--- src/rtl/riscv_trap_pkg.sv ---
// Shared trap definitions: CSR addresses, cause codes, FSM states.
// Vectored mode is built only when IRQ_VECTORED_EN is defined.
`ifndef size_X_LEN
`define size_X_LEN 32
`endif

package riscv_trap_pkg;

  localparam logic [11:0] CSR_MSTATUS = 12'h300;
  localparam logic [11:0] CSR_MIE     = 12'h304;
  localparam logic [11:0] CSR_MTVEC   = 12'h305;
  localparam logic [11:0] CSR_MEPC    = 12'h341;
  localparam logic [11:0] CSR_MCAUSE  = 12'h342;
  localparam logic [11:0] CSR_MIP     = 12'h344;

  localparam logic [3:0] CAUSE_MSI = 4'd3;
  localparam logic [3:0] CAUSE_MTI = 4'd7;
  localparam logic [3:0] CAUSE_MEI = 4'd11;

  localparam int MSTATUS_MIE  = 3;
  localparam int MSTATUS_MPIE = 7;

  localparam logic [31:0] MIE_MASK = 32'h0000_0888;

  typedef enum logic [1:0] {
    IDLE,
    FIRE,
    HANDLER
  } trap_state_e;

endpackage

--- src/rtl/irq_sync.sv ---
// Flop-chain synchronizer for an asynchronous level input.
// Depth is STAGES (>= 2); the chain holds while en is low.
module irq_sync #(
  parameter int STAGES = 2
) (
  input  logic clk_i,
  input  logic reset_ni,
  input  logic en,
  input  logic d,
  output logic q
);

  logic [STAGES-1:0] ff_q;

  always_ff @(posedge clk_i or negedge reset_ni) begin
    if (!reset_ni) begin
      ff_q <= '0;
    end else if (en) begin
      ff_q <= {ff_q[STAGES-2:0], d};
    end
  end

  assign q = ff_q[STAGES-1];

endmodule

--- src/rtl/irq_trap_ctrl.sv ---
// Machine-mode interrupt/trap-return controller and trap CSRs.
// Define IRQ_VECTORED_EN to enable vectored mtvec mode.
module irq_trap_ctrl
  import riscv_trap_pkg::*;
#(
  parameter logic [31:0] RESET_MTVEC = 32'h0000_0100,
  parameter int          SYNC_STAGES = 2
) (
  input  logic                   clk_i,
  input  logic                   reset_ni,
  input  logic                   enable_design,
  input  logic                   irq_ext_i,
  input  logic                   irq_timer_i,
  input  logic                   irq_sw_i,
  input  logic                   commit_valid_i,
  input  logic [`size_X_LEN-1:0] commit_next_pc_i,
  input  logic                   redirect_pending_i,
  input  logic                   mret_inst_i,
  input  logic                   csr_we_i,
  input  logic [11:0]            csr_addr_i,
  input  logic [`size_X_LEN-1:0] csr_wdata_i,
  output logic [`size_X_LEN-1:0] csr_rdata_o,
  output logic                   irq_prep_o,
  output logic [`size_X_LEN-1:0] interrupt_vector_o,
  output logic [`size_X_LEN-1:0] mepc_o,
  output logic [`size_X_LEN-1:0] mcause_o,
  output logic                   mie_global_o
);

  trap_state_e state_q, state_d;

  logic        mstatus_mie_q;
  logic        mstatus_mpie_q;
  logic [31:0] mie_q;
  logic [31:0] mtvec_q;
  logic [31:0] mepc_q;
  logic [31:0] mcause_q;

  logic        meip;
  logic [31:0] mip;
  logic        p_mei, p_msi, p_mti;
  logic        take;
  logic [3:0]  cause_code;
  logic [31:0] base;
  logic        wr_mstatus, wr_mie, wr_mtvec;
  logic        wr_mepc, wr_mcause;
  logic        unused_pc_lsb;

  irq_sync #(
    .STAGES(SYNC_STAGES)
  ) u_ext_sync (
    .clk_i   (clk_i),
    .reset_ni(reset_ni),
    .en      (enable_design),
    .d       (irq_ext_i),
    .q       (meip)
  );

  // mtvec legalization: mode field only exists in vectored builds
  function automatic logic [31:0] mtvec_legal(input logic [31:0] v);
`ifdef IRQ_VECTORED_EN
    return {v[31:2], 1'b0, (v[1:0] == 2'b01)};
`else
    return {v[31:2], 2'b00};
`endif
  endfunction

  assign mip = {20'b0, meip, 3'b0, irq_timer_i,
                3'b0, irq_sw_i, 3'b0};

  assign p_mei = mip[11] & mie_q[11];
  assign p_msi = mip[3]  & mie_q[3];
  assign p_mti = mip[7]  & mie_q[7];

  always_comb begin
    cause_code = CAUSE_MTI;
    if (p_mei)      cause_code = CAUSE_MEI;
    else if (p_msi) cause_code = CAUSE_MSI;
  end

  assign take = mstatus_mie_q
              & (p_mei | p_msi | p_mti)
              & commit_valid_i
              & ~redirect_pending_i
              & ~mret_inst_i
              & (state_q != FIRE);

  assign wr_mstatus = csr_we_i & (csr_addr_i == CSR_MSTATUS);
  assign wr_mie     = csr_we_i & (csr_addr_i == CSR_MIE);
  assign wr_mtvec   = csr_we_i & (csr_addr_i == CSR_MTVEC);
  assign wr_mepc    = csr_we_i & (csr_addr_i == CSR_MEPC);
  assign wr_mcause  = csr_we_i & (csr_addr_i == CSR_MCAUSE);

  assign unused_pc_lsb = ^commit_next_pc_i[1:0];

  always_comb begin
    state_d = state_q;
    unique case (state_q)
      IDLE:    if (take) state_d = FIRE;
      FIRE:    state_d = HANDLER;
      HANDLER: begin
        if (take)             state_d = FIRE;
        else if (mret_inst_i) state_d = IDLE;
      end
      default: state_d = IDLE;
    endcase
  end

  always_ff @(posedge clk_i or negedge reset_ni) begin
    if (!reset_ni) begin
      state_q        <= IDLE;
      mstatus_mie_q  <= 1'b0;
      mstatus_mpie_q <= 1'b0;
      mie_q          <= '0;
      mtvec_q        <= mtvec_legal(RESET_MTVEC);
      mepc_q         <= '0;
      mcause_q       <= '0;
    end else if (enable_design) begin
      state_q <= state_d;
      // trap capture outranks software writes to the same CSRs
      if (take) begin
        mepc_q         <= {commit_next_pc_i[31:2], 2'b00};
        mcause_q       <= {1'b1, 27'b0, cause_code};
        mstatus_mpie_q <= mstatus_mie_q;
        mstatus_mie_q  <= 1'b0;
      end else begin
        if (mret_inst_i) begin
          mstatus_mie_q  <= mstatus_mpie_q;
          mstatus_mpie_q <= 1'b1;
        end else if (wr_mstatus) begin
          mstatus_mie_q  <= csr_wdata_i[MSTATUS_MIE];
          mstatus_mpie_q <= csr_wdata_i[MSTATUS_MPIE];
        end
        if (wr_mepc)   mepc_q   <= {csr_wdata_i[31:2], 2'b00};
        if (wr_mcause) mcause_q <= csr_wdata_i;
      end
      if (wr_mie)   mie_q   <= csr_wdata_i & MIE_MASK;
      if (wr_mtvec) mtvec_q <= mtvec_legal(csr_wdata_i);
    end
  end

  assign base = {mtvec_q[31:2], 2'b00};

`ifdef IRQ_VECTORED_EN
  assign interrupt_vector_o = (mtvec_q[1:0] == 2'b01)
                            ? base + {26'b0, mcause_q[3:0], 2'b00}
                            : base;
`else
  assign interrupt_vector_o = base;
`endif

  always_comb begin
    csr_rdata_o = '0;
    unique case (csr_addr_i)
      CSR_MSTATUS: begin
        csr_rdata_o[MSTATUS_MIE]  = mstatus_mie_q;
        csr_rdata_o[MSTATUS_MPIE] = mstatus_mpie_q;
      end
      CSR_MIE:    csr_rdata_o = mie_q;
      CSR_MTVEC:  csr_rdata_o = mtvec_q;
      CSR_MEPC:   csr_rdata_o = mepc_q;
      CSR_MCAUSE: csr_rdata_o = mcause_q;
      CSR_MIP:    csr_rdata_o = mip;
      default:    csr_rdata_o = '0;
    endcase
  end

  assign irq_prep_o   = enable_design & (state_q == FIRE);
  assign mepc_o       = mepc_q;
  assign mcause_o     = mcause_q;
  assign mie_global_o = mstatus_mie_q;

endmodule
--- config.mk ---
export PLATFORM = ihp-sg13g2
export DESIGN_NAME = irq_trap_ctrl
export DESIGN_NICKNAME = d
export VERILOG_FILES = /design/src/rtl/riscv_trap_pkg.sv /design/src/rtl/irq_sync.sv /design/src/rtl/irq_trap_ctrl.sv
export SDC_FILE = /design/constraint.sdc
export NUM_CORES = 1
export LEC_CHECK = 0
export BUFFER_PORTS_ARGS = -buffer_cell sg13g2_buf_2
export CORE_ASPECT_RATIO = 0.6
export CORE_UTILIZATION = 54
export CTS_BUF_LIST = sg13g2_buf_4 sg13g2_buf_8 sg13g2_buf_16
export CTS_CLUSTER_DIAMETER = 150
export CTS_CLUSTER_SIZE = 8
export DETAILED_ROUTE_END_ITERATION = 10
export PLACE_DENSITY = 0.86
export SLEW_MARGIN = 10
export SYNTH_ARGS = -nofsm -noshare
export SYNTH_HDL_FRONTEND = slang
export SYNTH_SLANG_ARGS = --single-unit
export TNS_END_PERCENT = 30
--- constraint.sdc ---
create_clock -name clk_i -period 3.6 [get_ports clk_i]
set_input_delay 0.36 -clock clk_i [delete_from_list [all_inputs] [get_ports clk_i]]
set_output_delay 0.36 -clock clk_i [all_outputs]
set_load 0.01 [all_outputs]
# After elaboration in Yosys (flattened, before gate mapping)
# Cells that the tools add are included.
dict set report op_classes {
  reduce_logical 10
  n_bitwise 18
  eq_ne 11
  n_mux 21
}
# cell count
set op_table {}
lappend op_table {{$mux 32} 4}
lappend op_table {{$pmux 24 s5} 1}
lappend op_table {{$eq 12x10->1 const B} 6}
lappend op_table {{$pmux 3 s3} 2}
lappend op_table {{$and 1x1->1} 14}
lappend op_table {{$pmux 1 s6} 2}
lappend op_table {{$reduce_and 2->1} 5}
lappend op_table {{$mux 1} 6}
lappend op_table {{$mux 2} 3}
lappend op_table {{$pmux 2 s3} 1}
lappend op_table {{$mux 4} 1}
lappend op_table {{$reduce_bool 2->1} 2}
lappend op_table {{$mux 3} 1}
lappend op_table {{$ne 3x3->1 const B} 1}
lappend op_table {{$reduce_and 3->1} 1}
lappend op_table {{$reduce_bool 3->1} 1}
lappend op_table {{$eq 2x1->1 const B} 1}
lappend op_table {{$eq 2x2->1 const B} 1}
lappend op_table {{$logic_not 2->1} 1}
lappend op_table {{$ne 2x1->1 const B} 1}
lappend op_table {{$ne 2x2->1 const B} 1}
lappend op_table {{$not 1->1} 2}
lappend op_table {{$or 1x1->1} 2}
dict set report totals {
  out_inout_bits 130
  elab_cells 68
  inputBits 86
  register_bits 103
}

# Longest topological paths before layout
# Gate-level depths: netlist of run 1.
dict set report logic_depth {
  word_depth 10
  mapped_depth 8
  depth_no_buf 5
}

# Cells and area by module
# A second synthesis of run 1 with hierarchy kept.
dict set report unflattened {
  cells_unflattened 569
  hier_area_um2 9469.8
}
# module cells_per_inst instances seq_area_each_um2 area_each_um2
set modules_own_cells {}
lappend modules_own_cells {irq_trap_ctrl 565 1 4849.9 9335.5}
lappend modules_own_cells {irq_sync 4 1 98.0 134.3}

# Worst setup path after synthesis of run 1
# OpenSTA, ideal clock, no wires.
dict set report synth_timing {
  path_kind {input to output}
  startpoint {input csr_addr_i[4]}
  endpoint {output csr_rdata_o[10]}
  setup_slack_ps 1958
  t_arrival_ps 1282
  path_buffers 3
  stages 8
  required_time_ps 3240
  path_cell_list {or4_1 > buf_4 > nor4_2 > and2_1 > buf_4 > buf_2 > a22oi_1 > o21ai_1}
}
dict set report synth_via {
  elab_chain_len 2
  word_cells_on_any_way 6
  cone_classes {eq/ne: 5; mux: 1}
}
# element line
set synth_rtl {}
lappend synth_rtl {{start: declaration} irq_trap_ctrl.sv:20} ;# input logic [11:0] csr_addr_i,
lappend synth_rtl {{$eq 12x10->1 (on tied branches)} -}
lappend synth_rtl {{$pmux 24 s5 (*)} irq_trap_ctrl.sv:154} ;# unique case (csr_addr_i)
lappend synth_rtl {{end: declaration} irq_trap_ctrl.sv:22} ;# output logic [`size_X_LEN-1:0] csr_rdata_o,
# Mark *: on every way between the ends. The rest lies on a longest branch, timed or not.

# Worst setup path after layout of run 1
dict set report layout_timing {
  startpoint {input csr_addr_i[4]}
  endpoint {output csr_rdata_o[16]}
}
# Same word-level chain as after synthesis.

==> flow_metrics.tcl, run 1 <==
set metrics [dict create \
    r2r_end "mepc_o[10]" \
    die_area_um2 27200 \
    power.leakage_nw 376 \
    nWellTaps 0 \
    hold_buffers 0 \
    nets 836 \
    fin_worst_skew_ns 0.00598 \
    pin_count 216 \
    antennaDiodeCount 0 \
    netlist_area_um2 9010 \
    synth-simple-area-share_pct 12.1 \
    holdCritStartpoint "csr_wdata_i[0]" \
    tightest_slew_ns 0.602 \
    die_w_um 202 \
    grt_pass1_wl_um 37100 \
    port_buffers 209 \
    cts_sinks 101 \
    finalSetupViolCount 0 \
    grt_max_degree 17 \
    cts.repair.resized 0 \
    layout_min_cycle_time_ns 2.35 \
    wl_per_cell_um 32.9 \
    drtPass1Iterations 5 \
    critical_path_class "in -> out" \
    synth_ff_type "dfrbpq_1" \
    via_per_inst 6.32 \
    nFillCells 739 \
    clk_latency_ns 0.30 \
    vias 4797 \
    cts_htree_levels 4 \
    slew_violations 0 \
    yosys_warnings 1 \
    synth_xor_area_share_pct 0 \
    die_y_um 135 \
    final_antenna_net_count 0 \
    grtUsageTotal_pct 12.1 \
    grt.metal4_usage_pct 0.154 \
    cts_setup_buffers 0 \
    antenna_found_initial 0 \
    cp_max_fo 8 \
    power.density_nw_per_um2 220 \
    cts_inserted_buffers 17 \
    fin_cells 759 \
    ir_drop_uv 8040 \
    outcome "finished with violations" \
    placed_cells_incl_taps 731 \
    drv_fanout 1 \
    initial_core_util_pct 55.2 \
    synth_cell_types 31 \
    rsz0062_at_grt "no" \
    fin_crit_sh_pct 65.3 \
    r2r_slack_ns 1.67 \
    r2r_cells 7 \
    synth-compound-area-share_pct 16.4 \
    cap_violations 0 \
    regToRegStartpoint "u_ext_sync.ff_q[1]" \
    use_metal2_pct 28.5 \
    clk_pin_slew_ns 0.03 \
    hold_class "in -> reg" \
    busiest_layer "Metal2" \
    fmax_ghz 0.425 \
    drt_iter0_markers 359 \
    core_area_um2 16300 \
    muxShareOfSynthArea_pct 7.67 \
    dp_hpwl_um 20200 \
    syn_inst 508 \
    violations "max-fanout violations" \
    cts_tree "built" \
    synth_comb_area_leader "compound AO/OA/AOI/OAI gates" \
    syn_avg_cell_area_um2 17.7 \
    end_kind "primary output" \
    required_ns 3.24 \
    worstPathArrival_ns 1.99 \
    route.final.wire_length_um 24900 \
    drc 0 \
    cts-root-buf "buf_8" \
    place_congestion 0.601 \
    slew_headroom_pct 76.0 \
    startpoint_type "input pin" \
    hold_depth 3 \
    areaGrowthSynthToFinish_pct 29.7 \
    yosysSeqAreaShare_pct 54.9 \
    gr-total-overflow 0 \
    grt_pass1_vias 5030 \
    clockBufferDepth 2 \
    synth_seq_cells 101 \
    min_to "mcause_o[0]" \
    hold_viol_final 0 \
    utilization_pct 71.6 \
    use_metal3_pct 20.8 \
    row_count 26 \
    layout-drive-gt1-share_pct 31.0 \
    fin_setup_tns_ns 0 \
]
[registers in the layout, indices dropped and copies added, names as in the netlist]
| name | flops |
|---|---|
| mtvec_q | 30 |
| mie_q | 3 |
| mcause_o | 32 |
| mie_global_o | 1 |
| mstatus_mpie_q | 1 |
| state_q | 2 |
| mepc_o | 30 |
| u_ext_sync.ff_q | 2 |
[synthesized netlist by cell type (7+ instances only)]
| cell type | number | area (um2) |
|---|---|---|
| buf_2 | 15 | 136 |
| and2_1 | 9 | 81.6 |
| o21ai_1 | 58 | 526 |
| nor2_1 | 36 | 261 |
| buf_4 | 7 | 102 |
| a22oi_1 | 39 | 423 |
| a221oi_1 | 32 | 464 |
| buf_1 | 13 | 94.3 |
| mux2_1 | 37 | 671 |
| dfrbpq_1 | 101 | 4950 |
| nand2_1 | 42 | 305 |
| inv_1 | 71 | 386 |
[worst max-delay path by stage]
stage | startpoint | to | slack, ns | depth (start not counted)
3_3_place_gp | csr_addr_i[4] | csr_rdata_o[24] | 1.37 | 9
5_1_grt | csr_addr_i[8] | csr_rdata_o[16] | 1.12 | 9
4_1_cts | csr_addr_i[4] | csr_rdata_o[16] | 1.27 | 9
3_5_place_dp | csr_addr_i[4] | csr_rdata_o[17] | 1.30 | 9
6_report | csr_addr_i[4] | csr_rdata_o[16] | 1.25 | 9
2_1_floorplan | csr_addr_i[4] | csr_rdata_o[10] | 1.96 | 8
[kinds of logic (layout without fill, tap and decap cells)]
group                  after synthesis  count (layout)
AOI/OAI and AO/OA                  135             135
buffers and inverters              109             357
DFF                                101             101
muxes                               38              38
other                                1               4
and+or+nand+nor                    124             124
[metrics by stage]
stage / setup WS [ns] / hold WS (ns) / instance area (um2) / power [mW]
CTS: 1.27 / 0.220 / 11700 / 2.58
floorplan: 1.96 / 0.297 / 9030 / 1.51
finish: 1.25 / 0.229 / 11700 / 2.57
global placement: 1.37 / 0.284 / 10900 / 1.57
global route: 1.12 / 0.221 / 11700 / 2.63
detailed placement: 1.30 / 0.290 / 10900 / 1.57
[report_power, final]
group,internal [mW],switching [mW]
sequential,1.47,0.00422
clock,0.674,0.335
combinational,0.0378,0.0518
[area by class of cell]
class	instances	area (um2)	area share (%)
multi-input cells	297	3260	27.9
inverters	71	386	3.31
clock inverters	11	59.9	0.512
flip-flops and latches	101	4950	42.3
tie cells	4	29.0	0.248
repair buffers	258	2250	19.3
clock buffers	17	749	6.41
[worst max-delay path, cell delays in order]
cell	delay, ns
buf_2	0.07
or4_1	0.30
nor4_2	0.23
and2_1	0.27
buf_1	0.23
buf_1	0.22
a22oi_1	0.12
o21ai_1	0.06
buf_2	0.12
[placed cells by master (no fill, tap or decap)]
cell type | Yosys | final
a21o_1 | 1 | 1
a21oi_1 | 4 | 4
a21oi_2 | 1 | 1
a221oi_1 | 32 | 32
a22oi_1 | 39 | 39
and2_1 | 9 | 9
and4_1 | 1 | 1
buf_1 | 13 | 49
buf_16 | 0 | 16
buf_2 | 15 | 209
buf_8 | 3 | 1
dfrbpq_1 | 101 | 101
inv_1 | 71 | 82
mux2_1 | 37 | 37
mux2_2 | 1 | 1
nand2_1 | 42 | 42
nand2b_1 | 5 | 5
nand3_1 | 1 | 1
nand3b_1 | 5 | 5
nand4_1 | 3 | 3
nor2_1 | 36 | 36
nor2_2 | 1 | 1
nor2b_1 | 5 | 5
nor3_1 | 3 | 3
nor3_2 | 2 | 2
nor4_1 | 5 | 5
nor4_2 | 4 | 4
o21ai_1 | 58 | 58
or2_1 | 1 | 1
or4_1 | 1 | 1
tielo | 1 | 4
[metal layers]
metal,wire length (um),up-vias
Metal5,7,-
Metal4,634,2
Metal3,12200,141
Metal2,12100,2316
Metal1,-,2338
Note: power is estimated with default switching activity, not from simulation.
==> run 2: changes to the inputs <==
--- a/config.mk
+++ b/config.mk
@@ -7,12 +7,12 @@
 export LEC_CHECK = 0
 export BUFFER_PORTS_ARGS = -buffer_cell sg13g2_buf_2
 export CORE_ASPECT_RATIO = 0.6
-export CORE_UTILIZATION = 54
+export CORE_UTILIZATION = 50
 export CTS_BUF_LIST = sg13g2_buf_4 sg13g2_buf_8 sg13g2_buf_16
 export CTS_CLUSTER_DIAMETER = 150
 export CTS_CLUSTER_SIZE = 8
 export DETAILED_ROUTE_END_ITERATION = 10
-export PLACE_DENSITY = 0.86
+export PLACE_DENSITY = 0.8
 export SLEW_MARGIN = 10
 export SYNTH_ARGS = -nofsm -noshare
 export SYNTH_HDL_FRONTEND = slang
==> constraint.sdc (replaced) <==
create_clock -name clk_i -period 2.4 [get_ports clk_i]
set_input_delay 0.24 -clock clk_i [delete_from_list [all_inputs] [get_ports clk_i]]
set_output_delay 0.24 -clock clk_i [all_outputs]
set_load 0.01 [all_outputs]
==> run 2 against run 1 <==
Net effect: the flow still finishes with violations (max-fanout violations); critical path type unchanged; die area is 6.2% higher; via count shrank 1.1%; sequential share of layout area down 0.10 points; sequential power increased by 50%; clock-buffer cell count unchanged; global-route usage is 0.83 points lower; combinational power is 51% higher; worst setup slack got worse by 0.82 ns; clock power rose by 50%; register-to-register slack worse by 1.1 ns; first-iteration DRC count fell by 14%.
==> flow_metrics.tcl, run 2 (synthesis gave the netlist of run 1 again) <==
set metrics [dict create \
    ff_latch_area_um2 4950 \
    final_common_cell "buf_2" \
    hold_viol_final 0 \
    grt_max_degree 17 \
    wl_metal3_um 13100 \
    clk_pin_slew_ns 0.03 \
    place_congestion 0.603 \
    wl_per_cell_um 32.8 \
    hold_buffers 0 \
    outcome "finished with violations" \
    clockBufferDepth 2 \
    drv_fanout 1 \
    drtPass1Iterations 5 \
    areaGrowthSynthToFinish_pct 30.1 \
    die_y_um 139 \
    die_w_um 208 \
    pre_cts_ws_ns 0.447 \
    antenna_found_initial 0 \
    dp_hpwl_um 20400 \
    cts_sinks 101 \
    clk_latency_ns 0.30 \
    utilization_pct 66.4 \
    nFillCells 846 \
    critical_path_class "in -> out" \
    cts_setup_buffers 0 \
    cts_inserted_buffers 17 \
    fin_setup_tns_ns 0 \
    slew_headroom_pct 80.5 \
    multi_input_area_um2 3260 \
    fin_worst_skew_ns 0.00327 \
    total_power_mw 3.86 \
    grt_pass1_wl_um 36800 \
    cts-root-buf "buf_8" \
    crit_top_cell "buf_2" \
    cts_htree_levels 4 \
    power.density_nw_per_um2 329 \
    cp_max_fo 8 \
    pin_count 216 \
    drc 0 \
    vias 4744 \
    slowest_stage "or4_1" \
    tightest_slew_ns 0.489 \
    core_area_um2 17600 \
    power.leakage_nw 459 \
    violations "max-fanout violations" \
    grt_pass1_vias 4985 \
    rsz0062_at_grt "no" \
    fin_crit_sh_pct 82.1 \
    port_buffers 209 \
    worstPathArrival_ns 1.73 \
    via_per_inst 6.23 \
    metal4WireLength_um 751 \
    largest_reg_flops 32 \
    end_kind "primary output" \
    nWellTaps 0 \
    required_ns 2.16 \
    startpoint_type "input pin" \
    grtUsageTotal_pct 11.3 \
    ir_drop_uv 5410 \
    slew_violations 0 \
    cpPeakStageDelay_ns 0.33 \
    cap_violations 0 \
    layout_min_cycle_time_ns 1.97 \
    fmax_ghz 0.508 \
    hold_class "in -> reg" \
    metal2_length_um 11100 \
    drt_iter0_markers 307 \
    antennaDiodeCount 0 \
    row_count 27 \
    die_area_um2 28900 \
    final_cell_mix "213 x buf_2, 101 x dfrbpq_1, 82 x inv_1" \
    path_cells "buf_2 -> or4_1 -> nor4_2 -> and2_1 -> buf_1 -> a22oi_1 -> o21ai_1 -> buf_2" \
    hold_ws_ns 0.115 \
    layout-drive-gt1-share_pct 31.5 \
    nets 838 \
    route.final.wire_length_um 25000 \
    worst_slack_ns 0.430 \
    initial_core_util_pct 51.1 \
    cts_tree "built" \
    finalSetupViolCount 0 \
    cts.repair.resized 0 \
    final_antenna_net_count 0 \
    gr-total-overflow 0 \
]
==> run 2: power breakdown <==
| part | internal [mW] | switching, mW |
|---|---|---|
| registers | 2.20 | 0.00791 |
| clock network | 1.01 | 0.499 |
| logic | 0.0571 | 0.0775 |
==> run 2: metal layers <==
metal	vias up	part of all wire, %	global-route usage, %
Metal5	-	0.040	0
Metal1	2344	-	-
Metal3	147	53	21.4
Metal2	2249	44	23.8
Metal4	4	3.0	0
==> run 2: area by class of cell <==
type,count,share of cell area [%]
tie,4,0.248
clock inverter,11,0.511
inverter,71,3.30
clock buffer,17,6.40
sequential,101,42.2
timing repair buffer,260,19.5
multi-input combinational,297,27.9
==> run 2: worst paths after layout <==
path,startpoint,to,slack (ns),cells past startpoint
setup / recovery,csr_addr_i[4],csr_rdata_o[2],0.43,8
hold / removal,csr_wdata_i[0],mcause_o[0],0.11,3
hold reg to reg,mcause_o[22],mcause_o[22],0.31,2
setup reg to reg,u_ext_sync.ff_q[1],mepc_o[19],0.60,7
min in group asynchronous,reset_ni,state_q[0],0.33,2
max in group asynchronous,reset_ni,mepc_o[10],1.49,4
==> run 2: per-stage QoR <==
step | area (um2) | cells
after detailed placement | 10900 | 733
after global routing | 11700 | 761
final | 11700 | 761
after floorplan | 9030 | 511
after CTS | 11700 | 761
after global placement | 10900 | 733
==> run 2: worst max-delay path, delay by kind of cell <==
| family | cells | cell delay, ns |
|---|---|---|
| simple gates | 3 | 0.85 |
| buf+inv | 3 | 0.45 |
| compound gates | 2 | 0.20 |
